### config.mk
export PLATFORM = ihp-sg13g2
export DESIGN_NAME = packing_controller
export DESIGN_NICKNAME = d
export VERILOG_FILES = /design/src/rtl/packing_controller.sv
export SDC_FILE = /design/constraint.sdc
export NUM_CORES = 1
export LEC_CHECK = 0
export BUFFER_PORTS_ARGS = -buffer_cell sg13g2_buf_2
export CORE_MARGIN = 20
export CORE_UTILIZATION = 63
export DETAILED_ROUTE_END_ITERATION = 12
export GPL_ROUTABILITY_DRIVEN = 1
export PLACE_DENSITY_LB_ADDON = 0.12
export SETUP_SLACK_MARGIN = 0.05
export SLEW_MARGIN = 20
export SYNTH_ARGS = -nofsm -noshare
export SYNTH_HDL_FRONTEND = slang
export SYNTH_SLANG_ARGS = --single-unit
export TNS_END_PERCENT = 50
### constraint.sdc
create_clock -name i_clk -period 4.1 [get_ports i_clk]
set_clock_uncertainty 0.2 [all_clocks]
set_input_delay 0.41 -clock i_clk [delete_from_list [all_inputs] [get_ports i_clk]]
set_output_delay 0.41 -clock i_clk [all_outputs]
set_load 0.1 [all_outputs]
### src/rtl/packing_controller.sv
// Sequencer for the stage-3 packing/shifting datapath: tracks pending accumulator bits and
// drives shift amounts plus store/output/fill/stop strobes, aborting lines that fail to compress.
//
// state | meaning
// IDLE  | leaving reset, no pairs accepted
// PACK  | accepting length pairs and emitting 64-bit chunks
// FLUSH | zero-pads the remaining pending bits into a final chunk
// STOP  | line aborted; pairs accepted and discarded until last
// DONE  | line complete; o_done pulse, counters cleared
module packing_controller #(
  parameter int CACHE_LINE    = 64,
  parameter int TOTAL_LENGTH  = 7,
  parameter int OUT_SHIFT_BIT = 7,
  parameter int WORD2_LENGTH  = 6,
  parameter int LINE_BITS     = 512,
  parameter int CNT_W         = 10
) (
  input  logic                     i_clk,
  input  logic                     i_reset,
  input  logic                     i_valid,
  output logic                     o_ready,
  input  logic                     i_last,
  input  logic [WORD2_LENGTH-1:0]  i_len1,
  input  logic [WORD2_LENGTH-1:0]  i_len2,
  output logic [WORD2_LENGTH-1:0]  o_word2_length,
  output logic [TOTAL_LENGTH-1:0]  o_total_length,
  output logic [OUT_SHIFT_BIT-1:0] o_out_shift,
  output logic                     o_bubble,
  output logic                     o_store_flag,
  output logic                     o_output_flag,
  output logic                     o_fill_flag,
  output logic                     o_stop_flag,
  output logic                     o_out_valid,
  input  logic                     i_out_ready,
  output logic [CNT_W-1:0]         o_comp_bits,
  output logic                     o_done
);

  typedef enum logic [2:0] {IDLE, PACK, FLUSH, STOP, DONE} state_t;

  localparam logic [TOTAL_LENGTH:0] CHUNK    = (TOTAL_LENGTH+1)'(CACHE_LINE);
  localparam logic [CNT_W-1:0]      LINE_LIM = CNT_W'(LINE_BITS);

  state_t                  state, state_nxt;
  logic [TOTAL_LENGTH-1:0] p, p_nxt;
  logic [CNT_W-1:0]        c, c_nxt;
  logic                    k, k_nxt;
  logic                    abort_q, abort_nxt;
  logic                    out_flag_q, out_valid_q, out_valid_nxt;
  logic                    complete, aborting, stall;
  logic [TOTAL_LENGTH-1:0] s;
  logic [TOTAL_LENGTH:0]   pn, p_ext;
  logic [CNT_W-1:0]        c_sum;

  assign s     = TOTAL_LENGTH'(i_len1) + TOTAL_LENGTH'(i_len2);
  assign p_ext = (TOTAL_LENGTH+1)'(p);
  assign pn    = p_ext + (TOTAL_LENGTH+1)'(s);
  assign c_sum = c + CNT_W'(s);
  assign stall = out_valid_q & ~i_out_ready;

  always_comb begin
    state_nxt      = state;
    p_nxt          = p;
    c_nxt          = c;
    k_nxt          = k;
    abort_nxt      = abort_q;
    complete       = 1'b0;
    aborting       = 1'b0;
    o_ready        = 1'b0;
    o_word2_length = '0;
    o_total_length = '0;
    o_out_shift    = '0;
    o_bubble       = 1'b0;
    o_store_flag   = 1'b0;
    case (state)
      IDLE: state_nxt = PACK;
      PACK: begin
        o_ready = ~stall;
        if (i_valid && !stall) begin
          o_word2_length = i_len2;
          o_total_length = s;
          c_nxt          = c_sum;
          if (pn >= CHUNK) begin
            o_store_flag = 1'b1;
            o_out_shift  = OUT_SHIFT_BIT'(pn - CHUNK);
            p_nxt        = TOTAL_LENGTH'(pn - CHUNK);
            k_nxt        = ~k;
          end else begin
            p_nxt = TOTAL_LENGTH'(pn);
          end
          aborting = (c_sum > LINE_LIM);
          if (aborting) abort_nxt = 1'b1;
          // the aborted line is replaced by the backup, so its outputs are never latched
          complete = o_store_flag & k & ~aborting;
          if (i_last) begin
            if (aborting || p_nxt == '0) begin
              state_nxt = DONE;
              if (!aborting && k_nxt) complete = 1'b1;
            end else begin
              state_nxt = FLUSH;
            end
          end else if (aborting) begin
            state_nxt = STOP;
          end
        end
      end
      FLUSH: begin
        if (!stall) begin
          o_bubble     = 1'b1;
          o_store_flag = 1'b1;
          if (p_ext > CHUNK) begin
            // more than one chunk still pending: drain a full chunk and stay
            o_out_shift = OUT_SHIFT_BIT'(p_ext - CHUNK);
            p_nxt       = TOTAL_LENGTH'(p_ext - CHUNK);
            k_nxt       = ~k;
            complete    = k;
          end else begin
            o_total_length = TOTAL_LENGTH'(CHUNK - p_ext);
            p_nxt          = '0;
            k_nxt          = 1'b0;
            complete       = 1'b1;
            state_nxt      = DONE;
          end
        end
      end
      STOP: begin
        o_ready = ~stall;
        if (i_valid && !stall && i_last) state_nxt = DONE;
      end
      DONE: begin
        state_nxt = PACK;
        p_nxt     = '0;
        c_nxt     = '0;
        k_nxt     = 1'b0;
        abort_nxt = 1'b0;
      end
      default: state_nxt = IDLE;
    endcase
    out_valid_nxt = complete ? 1'b1 : (i_out_ready ? 1'b0 : out_valid_q);
  end

  always_ff @(posedge i_clk or posedge i_reset) begin
    if (i_reset) begin
      state       <= IDLE;
      p           <= '0;
      c           <= '0;
      k           <= 1'b0;
      abort_q     <= 1'b0;
      out_flag_q  <= 1'b0;
      out_valid_q <= 1'b0;
    end else begin
      state       <= state_nxt;
      p           <= p_nxt;
      c           <= c_nxt;
      k           <= k_nxt;
      abort_q     <= abort_nxt;
      out_flag_q  <= complete;
      out_valid_q <= out_valid_nxt;
    end
  end

  assign o_output_flag = out_flag_q;
  assign o_out_valid   = out_valid_q;
  assign o_stop_flag   = abort_q;
  assign o_done        = (state == DONE);
  assign o_fill_flag   = (state == DONE) & abort_q;
  assign o_comp_bits   = c;

endmodule
### ihp-sg13g2_excerpts/config.mk
# Some lines of ihp-sg13g2/config.mk
# The design's config.mk overrides what is set with ?=.
export DONT_USE_CELLS += \
sg13g2_lgcp_1 \
sg13g2_sighold \
sg13g2_slgcp_1 \
sg13g2_dfrbp_2
export CORE_MARGIN ?= 17.5
export PLACE_DENSITY ?= 0.65
export MIN_ROUTING_LAYER    ?= Metal2
export MAX_ROUTING_LAYER    ?= Metal5
### ihp-sg13g2_excerpts/tech.lef
# Some lines of ihp-sg13g2/lef/sg13g2_tech.lef
LAYER Metal2
  TYPE ROUTING ;
  DIRECTION VERTICAL ;
  PITCH 0.48 ;
  WIDTH 0.20 ;
END Metal2
LAYER Metal3
  TYPE ROUTING ;
  DIRECTION HORIZONTAL ;
  PITCH 0.42 ;
  WIDTH 0.20 ;
END Metal3
LAYER Metal4
  TYPE ROUTING ;
  DIRECTION VERTICAL ;
  PITCH 0.48 ;
  WIDTH 0.20 ;
END Metal4
LAYER Metal5
  TYPE ROUTING ;
  DIRECTION HORIZONTAL ;
  PITCH 0.42 ;
  WIDTH 0.20 ;
END Metal5
# Some lines of ihp-sg13g2/lef/sg13g2_stdcell.lef
SITE CoreSite
  CLASS CORE ;
  SIZE 0.48 BY 3.78 ;
END CoreSite
### ihp-sg13g2_excerpts/setRC.tcl
# Some lines of ihp-sg13g2/setRC.tcl
# Resistance in kohm and capacitance in pF, per um of wire. Final timing uses extracted values instead.
set_layer_rc -layer Metal2 -resistance 2.53519E-03 -capacitance 1.69121E-04
set_layer_rc -layer Metal3 -resistance 1.54329E-03 -capacitance 1.82832E-04
set_layer_rc -layer Metal4 -resistance 6.31424E-04 -capacitance 1.66454E-04
set_layer_rc -layer Metal5 -resistance 6.84051E-04 -capacitance 8.57431E-05
set_wire_rc -signal -resistance 2.07259E-03 -capacitance 1.73072E-04
set_wire_rc -clock -resistance 2.48603E-03 -capacitance 1.44812E-04
### ihp-sg13g2_excerpts/cells.lib
/* Excerpt of the cell library that the flow read, with its values unchanged. Cells: for some kinds
   of gate, the type with the most total area after synthesis of run 1. Some cells of the worst
   setup path after synthesis of run 1 are included. Delay tables are given for some arcs of that
   path. Where several tables fit an arc's edges, the slowest sets its delay; tables that set no
   delay on this path are left out. Everything else is left out. */
/* ihp-sg13g2/lib/sg13g2_stdcell_typ_1p20V_25C.lib */
library (sg13g2_stdcell_typ_1p20V_25C) {
  delay_model : table_lookup;
  capacitive_load_unit (1,pf);
  leakage_power_unit : "1pW";
  time_unit : "1ns";
  voltage_unit : "1V";
  input_threshold_pct_fall : 50;
  input_threshold_pct_rise : 50;
  nom_temperature : 25;
  nom_voltage : 1.2;
  output_threshold_pct_fall : 50;
  output_threshold_pct_rise : 50;
  slew_lower_threshold_pct_fall : 20;
  slew_lower_threshold_pct_rise : 20;
  slew_upper_threshold_pct_fall : 80;
  slew_upper_threshold_pct_rise : 80;
  operating_conditions (sg13g2_stdcell_typ_1p20V_25C) {
    process : 1;
    temperature : 25;
    voltage : 1.2;
  }
  lu_table_template (TIMING_DELAY_7x7ds1) {
    variable_1 : input_net_transition;
    variable_2 : total_output_net_capacitance;
  }
  cell (sg13g2_a21o_1) {
    area : 12.7008;
    pin (X) {
      direction : "output";
      function : "((A1*A2)+B1)";
      max_capacitance : 0.3;
      timing () {
        related_pin : "B1";
        timing_sense : positive_unate;
        timing_type : combinational;
        when : "(A1 * !A2)";
        cell_fall (TIMING_DELAY_7x7ds1) {
          index_1 ("0.0186, 0.0966, 0.174, 0.3294, 0.6408, 1.263, 2.5074");
          index_2 ("0.001, 0.0234, 0.039, 0.0648, 0.108, 0.18, 0.3");
          values ( \
            "0.0901402, 0.154753, 0.190701, 0.248833, 0.345181, 0.505336, 0.771759", \
            "0.12255, 0.187535, 0.223801, 0.282021, 0.378277, 0.538487, 0.805015", \
            "0.146158, 0.212662, 0.249121, 0.307515, 0.404032, 0.564307, 0.83072", \
            "0.180788, 0.24963, 0.286374, 0.344934, 0.441959, 0.602351, 0.869126", \
            "0.228856, 0.303456, 0.340949, 0.39918, 0.496167, 0.656833, 0.923722", \
            "0.291131, 0.376099, 0.414691, 0.472539, 0.569275, 0.729958, 0.997325", \
            "0.370661, 0.475097, 0.517637, 0.578478, 0.676273, 0.835808, 1.10286" \
          );
        }
      }
    }
    pin (A1) {
      direction : "input";
      capacitance : 0.00271758;
    }
    pin (A2) {
      direction : "input";
      capacitance : 0.00280734;
    }
    pin (B1) {
      direction : "input";
      capacitance : 0.00263163;
    }
  }
  cell (sg13g2_buf_2) {
    area : 9.072;
    pin (X) {
      direction : "output";
      function : "A";
      max_capacitance : 0.6;
      timing () {
        related_pin : "A";
        timing_sense : positive_unate;
        timing_type : combinational;
        cell_rise (TIMING_DELAY_7x7ds1) {
          index_1 ("0.0186, 0.0966, 0.174, 0.3294, 0.6408, 1.263, 2.5074");
          index_2 ("0.001, 0.0468, 0.078, 0.1296, 0.216, 0.36, 0.6");
          values ( \
            "0.0560683, 0.126202, 0.169967, 0.241918, 0.362315, 0.562233, 0.895548", \
            "0.0935084, 0.164723, 0.20844, 0.280341, 0.400506, 0.601202, 0.934418", \
            "0.117733, 0.190429, 0.234213, 0.306203, 0.42641, 0.626761, 0.960431", \
            "0.152792, 0.229717, 0.272788, 0.344359, 0.46425, 0.664215, 0.997503", \
            "0.200937, 0.287749, 0.330368, 0.401223, 0.520785, 0.719891, 1.05289", \
            "0.26609, 0.368462, 0.411913, 0.48229, 0.601108, 0.800279, 1.13212", \
            "0.354724, 0.48041, 0.528316, 0.600564, 0.719995, 0.917843, 1.24889" \
          );
        }
      }
    }
    pin (A) {
      direction : "input";
      capacitance : 0.00261926;
    }
  }
  cell (sg13g2_dfrbpq_1) {
    area : 48.9888;
    cell_leakage_power : 510.516;
    pin (Q) {
      direction : "output";
      function : "IQ";
      max_capacitance : 0.3;
    }
    pin (CLK) {
      direction : "input";
      capacitance : 0.00276968;
    }
    pin (D) {
      direction : "input";
      capacitance : 0.00141962;
    }
    pin (RESET_B) {
      direction : "input";
      capacitance : 0.00508666;
    }
    ff (IQ,IQN) {
      clear : "RESET_B'";
      clocked_on : "CLK";
      next_state : "D";
    }
  }
  cell (sg13g2_nand2_1) {
    area : 7.2576;
    cell_leakage_power : 81.2456;
    pin (Y) {
      direction : "output";
      function : "!(A*B)";
      max_capacitance : 0.3;
    }
    pin (A) {
      direction : "input";
      capacitance : 0.00288593;
    }
    pin (B) {
      direction : "input";
      capacitance : 0.00297812;
    }
  }
  cell (sg13g2_o21ai_1) {
    area : 9.072;
    cell_leakage_power : 126.64;
    pin (Y) {
      direction : "output";
      function : "!((A1+A2)*B1)";
      max_capacitance : 0.3;
      timing () {
        related_pin : "A2";
        timing_sense : negative_unate;
        timing_type : combinational;
        cell_rise (TIMING_DELAY_7x7ds1) {
          index_1 ("0.0186, 0.0966, 0.174, 0.3294, 0.6408, 1.263, 2.5074");
          index_2 ("0.001, 0.0234, 0.039, 0.0648, 0.108, 0.18, 0.3");
          values ( \
            "0.0584838, 0.216364, 0.323736, 0.501108, 0.797254, 1.29094, 2.11355", \
            "0.0878974, 0.251992, 0.359716, 0.537206, 0.834034, 1.32767, 2.1505", \
            "0.108542, 0.286795, 0.394957, 0.572486, 0.869307, 1.3633, 2.186", \
            "0.138326, 0.351492, 0.466028, 0.646014, 0.942668, 1.43697, 2.25916", \
            "0.182284, 0.454787, 0.590403, 0.787454, 1.09313, 1.58775, 2.4096", \
            "0.246029, 0.602823, 0.773941, 1.01491, 1.36082, 1.8818, 2.7062", \
            "0.341258, 0.812032, 1.03885, 1.34698, 1.78162, 2.39048, 3.28783" \
          );
        }
      }
    }
    pin (A1) {
      direction : "input";
      capacitance : 0.00337155;
    }
    pin (A2) {
      direction : "input";
      capacitance : 0.0033406;
    }
    pin (B1) {
      direction : "input";
      capacitance : 0.00320963;
    }
  }
  cell (sg13g2_xnor2_1) {
    area : 14.5152;
    cell_leakage_power : 194.767;
    pin (Y) {
      direction : "output";
      function : "!(A^B)";
      max_capacitance : 0.3;
    }
    pin (A) {
      direction : "input";
      capacitance : 0.00562179;
    }
    pin (B) {
      direction : "input";
      capacitance : 0.00508831;
    }
  }
}
## Yosys cells after proc, flatten, opt, wreduce, memory -nomap -nowiden

Cells that the tools add are included.

- Input bits: 17
- Logic and storage cells: 105
- Output and inout port bits: 38
- Flip-flop bits (word level): 24

- Add/subtract/negate cells: 6
- Reduce and logical (&&, ||, !) cells: 17
- Eq/ne operators: 10
- Muxes and demuxes: 54
- Bitwise gates (word level): 8
- $lt $le $gt $ge: 3

Operators by type and width:

| kind | count |
|---|---|
| 2-to-1 mux 7 bit | 12 |
| case mux 7 bit (2 select lines) | 2 |
| 2-to-1 mux 1 bit | 23 |
| 2-to-1 mux 3 bit | 7 |
| case mux 7 bit (3 select lines) | 1 |
| case mux 10 bit (2 select lines) | 1 |
| subtractor 7 bit (second input constant) | 2 |
| 2-to-1 mux 6 bit | 2 |
| case mux 3 bit (4 select lines) | 1 |
| adder 10 x 7 -> 10 bit | 1 |
| > comparator 10 bit (second input constant) | 1 |
| 2-to-1 mux 10 bit | 1 |
| inequality test 2 bit (second input constant) | 5 |
| adder 7 x 7 -> 8 bit | 1 |
| greater-or-equal comparator 8 x 7 -> 1 bit (second input constant) | 1 |
| adder 6 x 6 -> 7 bit | 1 |
| > comparator 7 bit (second input constant) | 1 |
| zero test 7 bit | 1 |
| subtractor 7 bit (first input constant) | 1 |
| == test 3 x 2 -> 1 bit (second input constant) | 2 |
| case mux 1 bit (2 select lines) | 3 |
| AND reduction 3 bit | 2 |
| AND reduction 5 bit | 1 |
| AND 1 bit | 4 |
| other kinds (13) | 21 |

## Longest topological paths before layout

Gate-level depths: netlist of run 1.

- Depth after elaboration: 14
- Gate-level depth with buffers: 15

## Least setup slack after synthesis of run 1

OpenSTA, ideal clock, no wires.

- Kind: input to output
- Start: input port i_len2[1]
- End: output port o_out_shift[2]
- Required time: 3,490 ps
- Setup slack: 995 ps
- Arrival: 2,495 ps
- Buffers on the path: 2
- Cell stages on the path: 12
- Cells stage by stage: buf_8 -> a21o_1 -> a221oi_1 -> or3_1 -> a21o_1 -> buf_2 -> nand3_1 -> a221oi_1 -> nor3_1 -> nor2_1 -> a21oi_1 -> o21ai_1

- Longest elaborated chain between the ends: 6

Ends and longest elaborated chain:

| item | RTL line | text |
|---|---|---|
| start, declared | 24 | `input logic [WORD2_LENGTH-1:0] i_len2,` |
| adder 6 x 6 -> 7 bit (*) | 55 | `assign s = TOTAL_LENGTH'(i_len1) + TOTAL_LENGTH'(i_len2);` |
| adder 7 x 7 -> 8 bit (*) | 57 | `assign pn = p_ext + (TOTAL_LENGTH+1)'(s);` |
| subtractor 7 bit or greater-or-equal comparator 8 x 7 -> 1 bit (tied branches) | 85, 83 |  |
| 2-to-1 mux 7 bit (*) | 83 | `if (pn >= CHUNK) begin` |
| 2-to-1 mux 7 bit (*) | 79 | `if (i_valid && !stall) begin` |
| case mux 7 bit (2 select lines) (*) | 75 | `case (state)` |
| end, declared | 27 | `output logic [OUT_SHIFT_BIT-1:0] o_out_shift,` |

Every way passes the cells marked *; elsewhere a longest branch is shown, timed or not.

## Final worst setup path of run 1

- Start: input port i_len2[0]
- End: output port o_out_shift[0]

Same word-level chain as after synthesis.

## The excerpt's cells in the synthesized netlist of run 1

Instances and area:

| library cell | count | area of all instances (µm²) |
|---|---|---|
| dfrbpq_1 | 24 | 1,175.7 |
| o21ai_1 | 63 | 571.5 |
| nand2_1 | 43 | 312.1 |
| xnor2_1 | 21 | 304.8 |
| a21o_1 | 18 | 228.6 |
| buf_2 | 5 | 45.4 |
| other types (25) | 242 | 2,296.4 |
| total | 416 | 4,934.6 |

## Slew, load and delay along the worst setup path after synthesis of run 1

OpenSTA, ideal clock, no wires.

- Kind: input to output
- Input arrival: 0.4100 ns

Arc by arc:

| library cell | pins | edges | slew at the input (ns) | fanout | load capacitance (pF) | cell delay (ns) |
|---|---|---|---|---|---|---|
| buf_8 | A->X | fall->fall | 0.0000 | 7 | 0.0237 | 0.0621 |
| a21o_1 | B1->X | fall->fall | 0.0238 | 2 | 0.0054 | 0.1051 |
| a221oi_1 | B2->Y | fall->rise | 0.0345 | 3 | 0.0086 | 0.1810 |
| or3_1 | B->X | rise->rise | 0.1759 | 4 | 0.0114 | 0.1590 |
| a21o_1 | A1->X | rise->rise | 0.0604 | 1 | 0.0027 | 0.1052 |
| buf_2 | A->X | rise->rise | 0.0281 | 5 | 0.0183 | 0.0873 |
| nand3_1 | C->Y | rise->fall | 0.0490 | 3 | 0.0087 | 0.1144 |
| a221oi_1 | B1->Y | fall->rise | 0.1134 | 2 | 0.0053 | 0.1660 |
| nor3_1 | C->Y | rise->fall | 0.1409 | 3 | 0.0081 | 0.0814 |
| nor2_1 | B->Y | fall->rise | 0.0563 | 6 | 0.0188 | 0.1564 |
| a21oi_1 | A2->Y | rise->fall | 0.1726 | 1 | 0.0032 | 0.1023 |
| o21ai_1 | A2->Y | fall->rise | 0.0661 | 1 | 0.1000 | 0.7647 |

- Arrival: 2.4949 ns
- Required time: 3.4900 ns
- Setup slack: 0.9951 ns

==> results.yml, run 1 <==
outcome:
  status: "finished, final reports clean"
worst_hold_path:
  min_delay_worst_endpoint: "o_comp_bits[2]$_DFFE_PP0P_"
  hold_depth: 2
  worst_hold_path_type: "reg -> reg"
  hold_path.startpoint: "o_comp_bits[2]$_DFFE_PP0P_"
critical_path:
  r2r-end: "o_output_flag$_DFF_PP0_"
  cpPeakStageDelay_ns: 0.24
  crit_path_top_delay_cell: "o21ai_1"
  critical_path.top_delay_family: "compound AO/OA/AOI/OAI gates"
  crit_required_ns: 3.49
  worstSetupPathType: "in -> out"
  crit_path_frequent_cell: "o21ai_1"
  worst_setup_path_end_kind: "primary output"
  setup.worst_path.start_class: "input pin"
  crit_fanout: 8
  timing.reg2reg.setup_slack_ns: 1.57
  worst_ep_arrival_time_ns: 2.58
  regToRegStartpoint: "p[1]$_DFFE_PP0P_"
  worstPathCellList: "buf_2, buf_1, a22oi_1, o21ai_1, a22oi_1, o21ai_1, a21oi_1, a221oi_1, nor3_1, nand2b_1, o21ai_1, nand2_1, o21ai_1, buf_2"
  worst_reg2reg_path_depth: 11
  critPathBufInv: 3
yosys:
  synth_area_per_cell_um2: 11.86
  synth-simple-area-share: 0.2931
  ys.warnings.count: 1
  synthDistinctLibCells: 31
  netlist_area_um2: 4935
  synth_cells: 416
  synthesis.nets: 433
  portion_of_netlist_area_occupied_by_mux_cells: 0.01471
  compound_gate_fraction_of_synth_area: 0.2672
  ys_ff_latch: 24
  synth_comb_area_leader: "simple AND/OR/NAND/NOR gates"
  yosysSeqAreaShare: 0.2383
  xor_xnor_cell_area_share_of_the_yosys_netlist: 0.09413
pwr:
  combinationalPowerShare: 0.660
  pwr-share-clk: 0.054
  cellLeakagePower_nw: 147.4
  power.sequential.fraction: 0.286
  p_sw_mw: 1.016
  cellPowerDensity_nw_per_um2: 343.7
  largest_voltage_drop_on_the_vdd_net_mv: 3.646
  switching_share: 0.5507
  cell_internal_pwr_mw: 0.8290
layout:
  filler_cell_count: 387
  growth_of_design_area_from_synthesis_to_finish_pct: 8.787
  layout-drive-gt1-share: 0.1315
  final_common_cell: "o21ai_1"
  final_cell_area_um2: 5369
  final_util: 0.7310
  antenna-diode-count: 0
  total_number_of_nets_in_the_final_design: 483
  final_cell_mix: "63 x o21ai_1, 54 x buf_2, 43 x nand2_1, 28 x nor2_1, 27 x inv_1"
grt:
  grt_first_pass_wirelength_um: 17370
  grtUsageTotal: 0.09069
  grt_pass1_vias: 2918
  pin_count_of_the_biggest_net_entering_global_routing: 9
  gr-total-overflow: 0
  grt_antenna_before_repair: 0
clock_tree:
  postCtsResizedCells: 0
  cts-buffers-inserted: 5
  longest_clk_path_bufs: 2
  insertion_delay_ns: 0.19
  post_cts.repair.setup_buffers: 0
  tritoncts: "done"
  clock_tree.root_cell: "buf_4"
  ctsHtreeMaxLevel: 2
  clk_pin_slew_ns: 0.05
  cts.hold.buffers_added: 0
  clock-sinks: 24
routing:
  detail-route-antenna-nets: 0
  routed-via-count: 3052
  drt_first_iter_violations: 189
  drt_pre_antenna_iters: 5
  drt_wl_total_um: 10840
  post-route-drc-count: 0
  routed_via_density: 6.578
  drt-wirelength-per-cell_um: 23.37
placement:
  placed_area_um2: 5296
  place.gp.congestion: 0.5139
  placement.io_buffers: 54
  dp_hpwl_um: 8817
flow_run:
  max_cap_viol_count: 0
timing:
  finalSetupViolCount: 0
  drv_fanout: 0
  post-route-period-util: 0.7776
  layout_min_cycle_time_ns: 3.188
  worst_slew_margin_rel: 0.8371
  maximum_frequency_from_static_timing_analysis_ghz: 0.3136
  rsz0062_at_grt: "false"
  final-hold-violation-count: 0
  tightest_slew_ns: 0.4085
  slew_viol_final: 0
  setup_tns_ns: 0
floorplan:
  placement_rows: 22
  dieArea_um2: 16510
  initial_utilization: 0.6719
  core_region_area_um2: 7345
  die_w_um: 128.5
  fp.dieH_um: 128.5
  taps: 0
  design.portCount: 55
-- sequential cells by signal, indices dropped and copies added, names as in the netlist --
register,flops
o_out_valid,1
state,3
o_comp_bits,10
k,1
o_output_flag,1
o_stop_flag,1
p,7
-- per-stage QoR --
stage	hold slack (ns)	worst slack (ns)	std cells	power, mW
2_1_floorplan	0.09942	0.9951	416	1.501
3_3_place_gp	0.08387	1.099	459	1.715
3_5_place_dp	0.09798	0.9790	459	1.740
4_1_cts	0.1116	0.9667	464	1.841
5_1_grt	0.1390	0.7152	464	1.949
6_report	0.1098	0.9117	464	1.845
-- power groups by stage --
stage	logic [mW]	clock network, mW	registers [mW]
6_report	1.22	0.0993	0.528
5_1_grt	1.30	0.107	0.538
4_1_cts	1.21	0.100	0.527
3_5_place_dp	1.21	0	0.532
3_3_place_gp	1.19	0	0.528
2_1_floorplan	0.847	0	0.655
-- worst max-delay path by stage --
stage,startpoint,end,slack (ns),depth (start not counted)
2_1_floorplan,i_len2[1],o_out_shift[2],1.0,12
3_3_place_gp,i_len1[0],o_out_shift[0],1.10,14
3_5_place_dp,i_len2[0],o_out_shift[2],0.98,13
4_1_cts,i_len2[0],o_out_shift[2],0.97,13
5_1_grt,i_len2[0],o_out_shift[0],0.72,14
6_report,i_len2[0],o_out_shift[0],0.91,14
-- cells by family (layout without fill, tap and decap cells) --
logic type | after synthesis | in the layout
xor gates and xnor gates | 32 | 32
muxes | 4 | 4
AOI/OAI and AO/OA | 129 | 129
and+or+nand+nor | 164 | 164
DFF | 24 | 24
buffers and inverters | 63 | 111
-- routing by layer --
metal / GRT usage / routed length, um / up-vias
Metal2: 0.2356 / 5549 / 1364
Metal1: - / - / 1548
Metal5: 0 / 14 / -
Metal3: 0.1385 / 4709 / 135
Metal4: 0.0002888 / 570 / 5
-- final cells by class --
class / instances / area [um2] / share of cell area
clock buffers: 5 / 72.58 / 0.01352
inverters: 27 / 147.0 / 0.02737
multi-input cells: 329 / 3302 / 0.6151
flip-flops and latches: 24 / 1176 / 0.2190
repair buffers: 79 / 671.3 / 0.1250
-- tightest hold or removal path: cells and delay by family, from the launching register on --
family | cells | cell delay (ns)
AND/OR/NAND/NOR | 2 | 0.08
flip-flops | 1 | 0.20
-- Yosys cell counts, drive strengths merged --
cell | number | share of area
mux2 | 4 | 0.015
or4 | 1 | 0.0029
dfrbpq | 24 | 0.24
xnor2 | 21 | 0.062
and4 | 1 | 0.0029
a21o | 18 | 0.046
or3 | 7 | 0.018
nor3 | 16 | 0.029
nand3 | 14 | 0.026
buf | 36 | 0.063
a22oi | 16 | 0.035
and2 | 14 | 0.026
a21oi | 23 | 0.043
a221oi | 9 | 0.026
nand4 | 4 | 0.0088
nor4 | 5 | 0.011
o21ai | 63 | 0.12
nor2 | 28 | 0.041
xor2 | 11 | 0.032
nand2b | 9 | 0.017
inv | 27 | 0.030
nand3b | 4 | 0.010
nand2 | 44 | 0.065
and3 | 5 | 0.013
nor2b | 6 | 0.011
or2 | 6 | 0.011
Note: power is estimated with default switching activity, not from simulation.
==> run 2: changes to the inputs <==
--- a/config.mk
+++ b/config.mk
@@ -7,7 +7,7 @@
 export LEC_CHECK = 0
 export BUFFER_PORTS_ARGS = -buffer_cell sg13g2_buf_2
 export CORE_MARGIN = 20
-export CORE_UTILIZATION = 63
+export CORE_UTILIZATION = 59
 export DETAILED_ROUTE_END_ITERATION = 12
 export GPL_ROUTABILITY_DRIVEN = 1
 export PLACE_DENSITY_LB_ADDON = 0.12
==> constraint.sdc (replaced) <==
create_clock -name i_clk -period 3.35 [get_ports i_clk]
set_clock_uncertainty 0.2 [all_clocks]
set_input_delay 0.335 -clock i_clk [delete_from_list [all_inputs] [get_ports i_clk]]
set_output_delay 0.335 -clock i_clk [all_outputs]
set_load 0.1 [all_outputs]
==> run 2 against run 1 <==
Sequential share of layout area barely moved; total power rose by 22%; die area rose by 4.7%; clock-buffer cell count did not move; via count fell by 0.72%; cell area rose by 0.14%; flip-flop and latch count did not move; routed wire length rose by 3.3%; utilization fell by 5.3 points; register-to-register slack got worse by 0.71 ns.
==> results.yml, run 2 (same netlist as run 1, synthesis figures left out) <==
critical_path:
  worst_reg2reg_path_depth: 11
  worst_ep_arrival_time_ns: 2.49
  regToRegStartpoint: "o_comp_bits[1]$_DFFE_PP0P_"
  timing.critical_path.from: "i_len2[0]"
  timing.reg2reg.setup_slack_ns: 0.86
  worstPathCellList: "buf_2, buf_1, buf_1, a21oi_1, o21ai_1, a22oi_1, o21ai_1, a21oi_1, a221oi_1, nor3_1, nand2b_1, o21ai_1, nand2_1, o21ai_1, buf_2"
  r2r-end: "o_stop_flag$_DFFE_PP0P_"
  worstSetupPathType: "in -> out"
  crit_required_ns: 2.81
  crit_path_top_delay_cell: "buf_2"
  crit_path_frequent_cell: "o21ai_1"
  crit_fanout: 7
  setup.worst_path.start_class: "input pin"
  cpPeakStageDelay_ns: 0.23
  worst_setup_path_end_kind: "primary output"
layout:
  total_number_of_nets_in_the_final_design: 484
  final_cell_mix: "63 x o21ai_1, 54 x buf_2, 43 x nand2_1, 28 x nor2_1, 27 x inv_1"
  final_common_cell: "o21ai_1"
  largest_register_ff_count: 10
  post_route_insts_no_fill: 465
  growth_of_design_area_from_synthesis_to_finish_pct: 8.934
  antenna-diode-count: 0
  layout-drive-gt1-share: 0.1312
timing:
  timing.hold.ws_ns: 0.1100
  tightest_slew_ns: 0.3967
  finalSetupViolCount: 0
  worst_slew_margin_rel: 0.8418
  final-hold-violation-count: 0
  setup_tns_ns: 0
  layout_min_cycle_time_ns: 3.021
  maximum_frequency_from_static_timing_analysis_ghz: 0.3310
  drv_fanout: 0
  slew_viol_final: 0
  post-route-period-util: 0.9018
  finalWorstSetupSlack_ns: 0.3289
  rsz0062_at_grt: "false"
worst_hold_path:
  worst_hold_path_type: "reg -> reg"
  hold_path.startpoint: "o_comp_bits[2]$_DFFE_PP0P_"
  hold_depth: 2
  min_delay_worst_endpoint: "o_comp_bits[2]$_DFFE_PP0P_"
clock_tree:
  cts-buffers-inserted: 5
  clock_tree.root_cell: "buf_4"
  cts.hold.buffers_added: 0
  ctsHtreeMaxLevel: 2
  post_cts.repair.setup_buffers: 0
  clock-sinks: 24
  insertion_delay_ns: 0.20
  tritoncts: "done"
  postCtsResizedCells: 0
  clk_pin_slew_ns: 0.05
  longest_clk_path_bufs: 2
outcome:
  status: "finished, final reports clean"
grt:
  grt_first_pass_wirelength_um: 18180
  pin_count_of_the_biggest_net_entering_global_routing: 9
  gr-total-overflow: 0
  grt_pass1_vias: 2989
  grt_antenna_before_repair: 0
  grtUsageTotal: 0.08967
floorplan:
  placement_rows: 23
  taps: 0
  design.portCount: 55
  die_w_um: 131.5
  fp.dieH_um: 131.5
  initial_utilization: 0.6224
  core_region_area_um2: 7929
  dieArea_um2: 17280
pwr:
  combinationalPowerShare: 0.659
  switching_share: 0.5498
  power.sequential.fraction: 0.288
  cellLeakagePower_nw: 182.7
  p_sw_mw: 1.240
  cell_internal_pwr_mw: 1.015
  pwr-share-clk: 0.053
  largest_voltage_drop_on_the_vdd_net_mv: 4.286
  cellPowerDensity_nw_per_um2: 419.5
routing:
  drt-wirelength-per-cell_um: 24.08
  routed_via_density: 6.516
  detail-route-antenna-nets: 0
  drt_wl_total_um: 11200
  drt_first_iter_violations: 204
  post-route-drc-count: 0
  drt_pre_antenna_iters: 4
  routed-via-count: 3030
placement:
  place.gp.congestion: 0.5122
  detailedPlace.worstSlack_ns: 0.3553
  numPlacedInstances: 460
  placement.io_buffers: 54
  dp_hpwl_um: 8970
flow_run:
  max_cap_viol_count: 0
run 2: changes by cell type in the layout (fill, tap and decap cells not counted):
cell,change
buf_1,+1
run 2: worst max path at each step:
stage                          end  slack [ns]
finish              o_out_shift[0]        0.33
global route        o_out_shift[0]        0.09
CTS                 o_out_shift[3]        0.34
detailed placement  o_out_shift[3]        0.36
global placement    o_out_shift[3]        0.46
floorplan           o_out_shift[2]        0.40
run 2: power by group through the flow:
stage                     Sequential [mW]  Combinational (mW)  Clock [mW]
after floorplan                     0.801                1.04           0
after global placement              0.649                1.46           0
after detailed placement            0.653                1.48           0
after CTS                           0.648                1.48       0.123
after global routing                0.661                1.60       0.134
final                               0.649                1.49       0.120
run 2: metal layers:
layer / GRT usage / vias to the layer above / wire length [um]
Metal5: 0 / - / 50
Metal3: 0.1340 / 79 / 4738
Metal4: 0 / 5 / 388
Metal2: 0.2379 / 1389 / 6021
Metal1: - / 1557 / -
run 2: stage by stage:
step | utilization | area [um2] | total power [mW]
6_report | 0.6780 | 5376 | 2.256
5_1_grt | 0.6780 | 5376 | 2.392
4_1_cts | 0.6780 | 5376 | 2.254
3_5_place_dp | 0.6689 | 5303 | 2.128
3_3_place_gp | 0.6689 | 5303 | 2.104
2_1_floorplan | - | 4935 | 1.837
run 2: final cells by class:
| class | instances | area (um2) |
|---|---|---|
| Inverter | 27 | 147.0 |
| Sequential cell | 24 | 1176 |
| Multi-Input combinational cell | 329 | 3302 |
| Timing Repair Buffer | 80 | 678.6 |
| Clock buffer | 5 | 72.58 |
| Fill cell | 436 | 2553 |
run 2: worst max-delay path, delay by kind of cell:
kind                   cells  cell delay (ns)
AND/OR/NAND/NOR            3             0.39
buffers and inverters      4             0.59
AO/OA/AOI/OAI              8             1.15
==> run 3: changes to the inputs <==
--- a/config.mk
+++ b/config.mk
@@ -11,6 +11,7 @@
 export DETAILED_ROUTE_END_ITERATION = 12
 export GPL_ROUTABILITY_DRIVEN = 1
 export PLACE_DENSITY_LB_ADDON = 0.12
+export REMOVE_ABC_BUFFERS = 1
 export SETUP_SLACK_MARGIN = 0.05
 export SLEW_MARGIN = 20
 export SYNTH_ARGS = -nofsm -noshare
==> run 3 against run 2 <==
Combinational power barely moved; worst setup slack improved by 0.028 ns; maximum frequency increased by 0.92%; highest routed layer is now Metal4; die area is the same; via count down 2.7%; non-clock buffer count is 1 lower; critical path type unchanged; total power about the same; critical endpoint is now o_out_shift[4]; critical path depth decreased by 2; largest cell class unchanged.
==> results.yml, run 3 (same netlist as run 1, synthesis figures left out) <==
routing:
  metal3_length_um: 4713
  detailroute.wirelength.metal4_um: 500
  detail-route-antenna-nets: 0
  drt_first_iter_violations: 192
  routed-via-count: 2948
  drt_pre_antenna_iters: 4
  drt_wl_total_um: 11050
  drt-wirelength-per-cell_um: 23.82
  routed_via_density: 6.353
  wl_metal2_um: 5837
  post-route-drc-count: 0
critical_path:
  worstSetupPathType: "in -> out"
  worst_setup_path_end_kind: "primary output"
  crit_fanout: 6
  timing.reg2reg.setup_slack_ns: 0.95
  worst_ep_arrival_time_ns: 2.46
  setup.worst_path.start_class: "input pin"
  crit_required_ns: 2.81
clock_tree:
  longest_clk_path_bufs: 2
  cts.hold.buffers_added: 0
  clock_tree.root_cell: "buf_4"
  tritoncts: "done"
  post_cts.repair.setup_buffers: 0
  postCtsResizedCells: 0
  clk_pin_slew_ns: 0.05
  ctsHtreeMaxLevel: 2
  clock-sinks: 24
  cts-buffers-inserted: 5
  insertion_delay_ns: 0.20
timing:
  tightest_slew_ns: 0.3805
  worst_slew_margin_rel: 0.8483
  final-hold-violation-count: 0
  layout_min_cycle_time_ns: 2.994
  setup_tns_ns: 0
  maximum_frequency_from_static_timing_analysis_ghz: 0.3340
  rsz0062_at_grt: "false"
  drv_fanout: 0
  post-route-period-util: 0.8936
  finalSetupViolCount: 0
  slew_viol_final: 0
outcome:
  status: "finished, final reports clean"
layout:
  total_number_of_nets_in_the_final_design: 483
  largest_register_ff_count: 10
  final_common_cell: "o21ai_1"
  layout-drive-gt1-share: 0.1315
  antenna-diode-count: 0
  final_cell_mix: "63 x o21ai_1, 54 x buf_2, 43 x nand2_1, 28 x nor2_1, 27 x inv_1"
  growth_of_design_area_from_synthesis_to_finish_pct: 8.787
placement:
  placement.io_buffers: 54
  dp_hpwl_um: 8957
  place.gp.congestion: 0.5249
flow_run:
  max_cap_viol_count: 0
floorplan:
  placement_rows: 23
  core_region_area_um2: 7929
  dieArea_um2: 17280
  design.portCount: 55
  initial_utilization: 0.6224
  taps: 0
  fp.dieH_um: 131.5
  die_w_um: 131.5
grt:
  gr-total-overflow: 0
  pin_count_of_the_biggest_net_entering_global_routing: 9
  grt_antenna_before_repair: 0
  grt_pass1_vias: 2927
  grtUsageTotal: 0.08774
  grt_first_pass_wirelength_um: 17820
worst_hold_path:
  worst_hold_path_type: "reg -> reg"
pwr:
  cellLeakagePower_nw: 181.0
  power.total_mw: 2.257
  cellPowerDensity_nw_per_um2: 420.4
  largest_voltage_drop_on_the_vdd_net_mv: 4.587
[run 3: final timing paths]
kind                                             from                          to  cells past startpoint
setup reg to reg           o_comp_bits[1]$_DFFE_PP0P_     o_stop_flag$_DFFE_PP0P_                     11
min in group asynchronous                     i_reset     o_stop_flag$_DFFE_PP0P_                      2
hold reg to reg            o_comp_bits[2]$_DFFE_PP0P_  o_comp_bits[2]$_DFFE_PP0P_                      2
setup / recovery                            i_len2[0]              o_out_shift[4]                     13
hold / removal             o_comp_bits[2]$_DFFE_PP0P_  o_comp_bits[2]$_DFFE_PP0P_                      2
max in group asynchronous                     i_reset  o_comp_bits[7]$_DFFE_PP0P_                      4
[run 3: metrics by stage]
step / hold WS (ns) / instance area, um2 / setup slack, ns / utilization / instances
after global placement: 0.08822 / 5296 / 0.4768 / 0.6680 / 459
after global routing: 0.1326 / 5369 / 0.1758 / 0.6771 / 464
after floorplan: 0.09942 / 4625 / 0.3685 / - / 380
final: 0.1120 / 5369 / 0.3564 / 0.6771 / 464
after detailed placement: 0.09649 / 5296 / 0.4239 / 0.6680 / 459
after CTS: 0.1189 / 5369 / 0.4127 / 0.6771 / 464
[run 3: final cells by class]
cell class | count | area [um2]
Sequential cell | 24 | 1176
Inverter | 27 | 147.0
Clock buffer | 5 | 72.58
Fill cell | 443 | 2560
Multi-Input combinational cell | 329 | 3302
Timing Repair Buffer | 79 | 671.3
[run 3: where the power goes]
group,switching [mW],internal [mW],total (mW)
logic,1.08,0.403,1.48
registers,0.0950,0.556,0.652
clock network,0.0659,0.0552,0.121
total,1.24,1.01,2.26
[run 3: routing by layer]
metal,track usage,vias up,share of wire
Metal3,0.1328,92,0.43
Metal5,0,-,0
Metal2,0.2292,1310,0.53
Metal4,0.001356,0,0.045
Metal1,-,1546,-
[run 3: critical path: stages]
cell      delay (ns)
buf_2           0.08
buf_1           0.11
a21o_1          0.14
a221oi_1        0.23
or3_1           0.19
a21o_1          0.18
nand3_1         0.16
a221oi_1        0.20
nor3_1          0.11
nor2_1          0.25
nand2_1         0.12
o21ai_1         0.13
buf_2           0.25
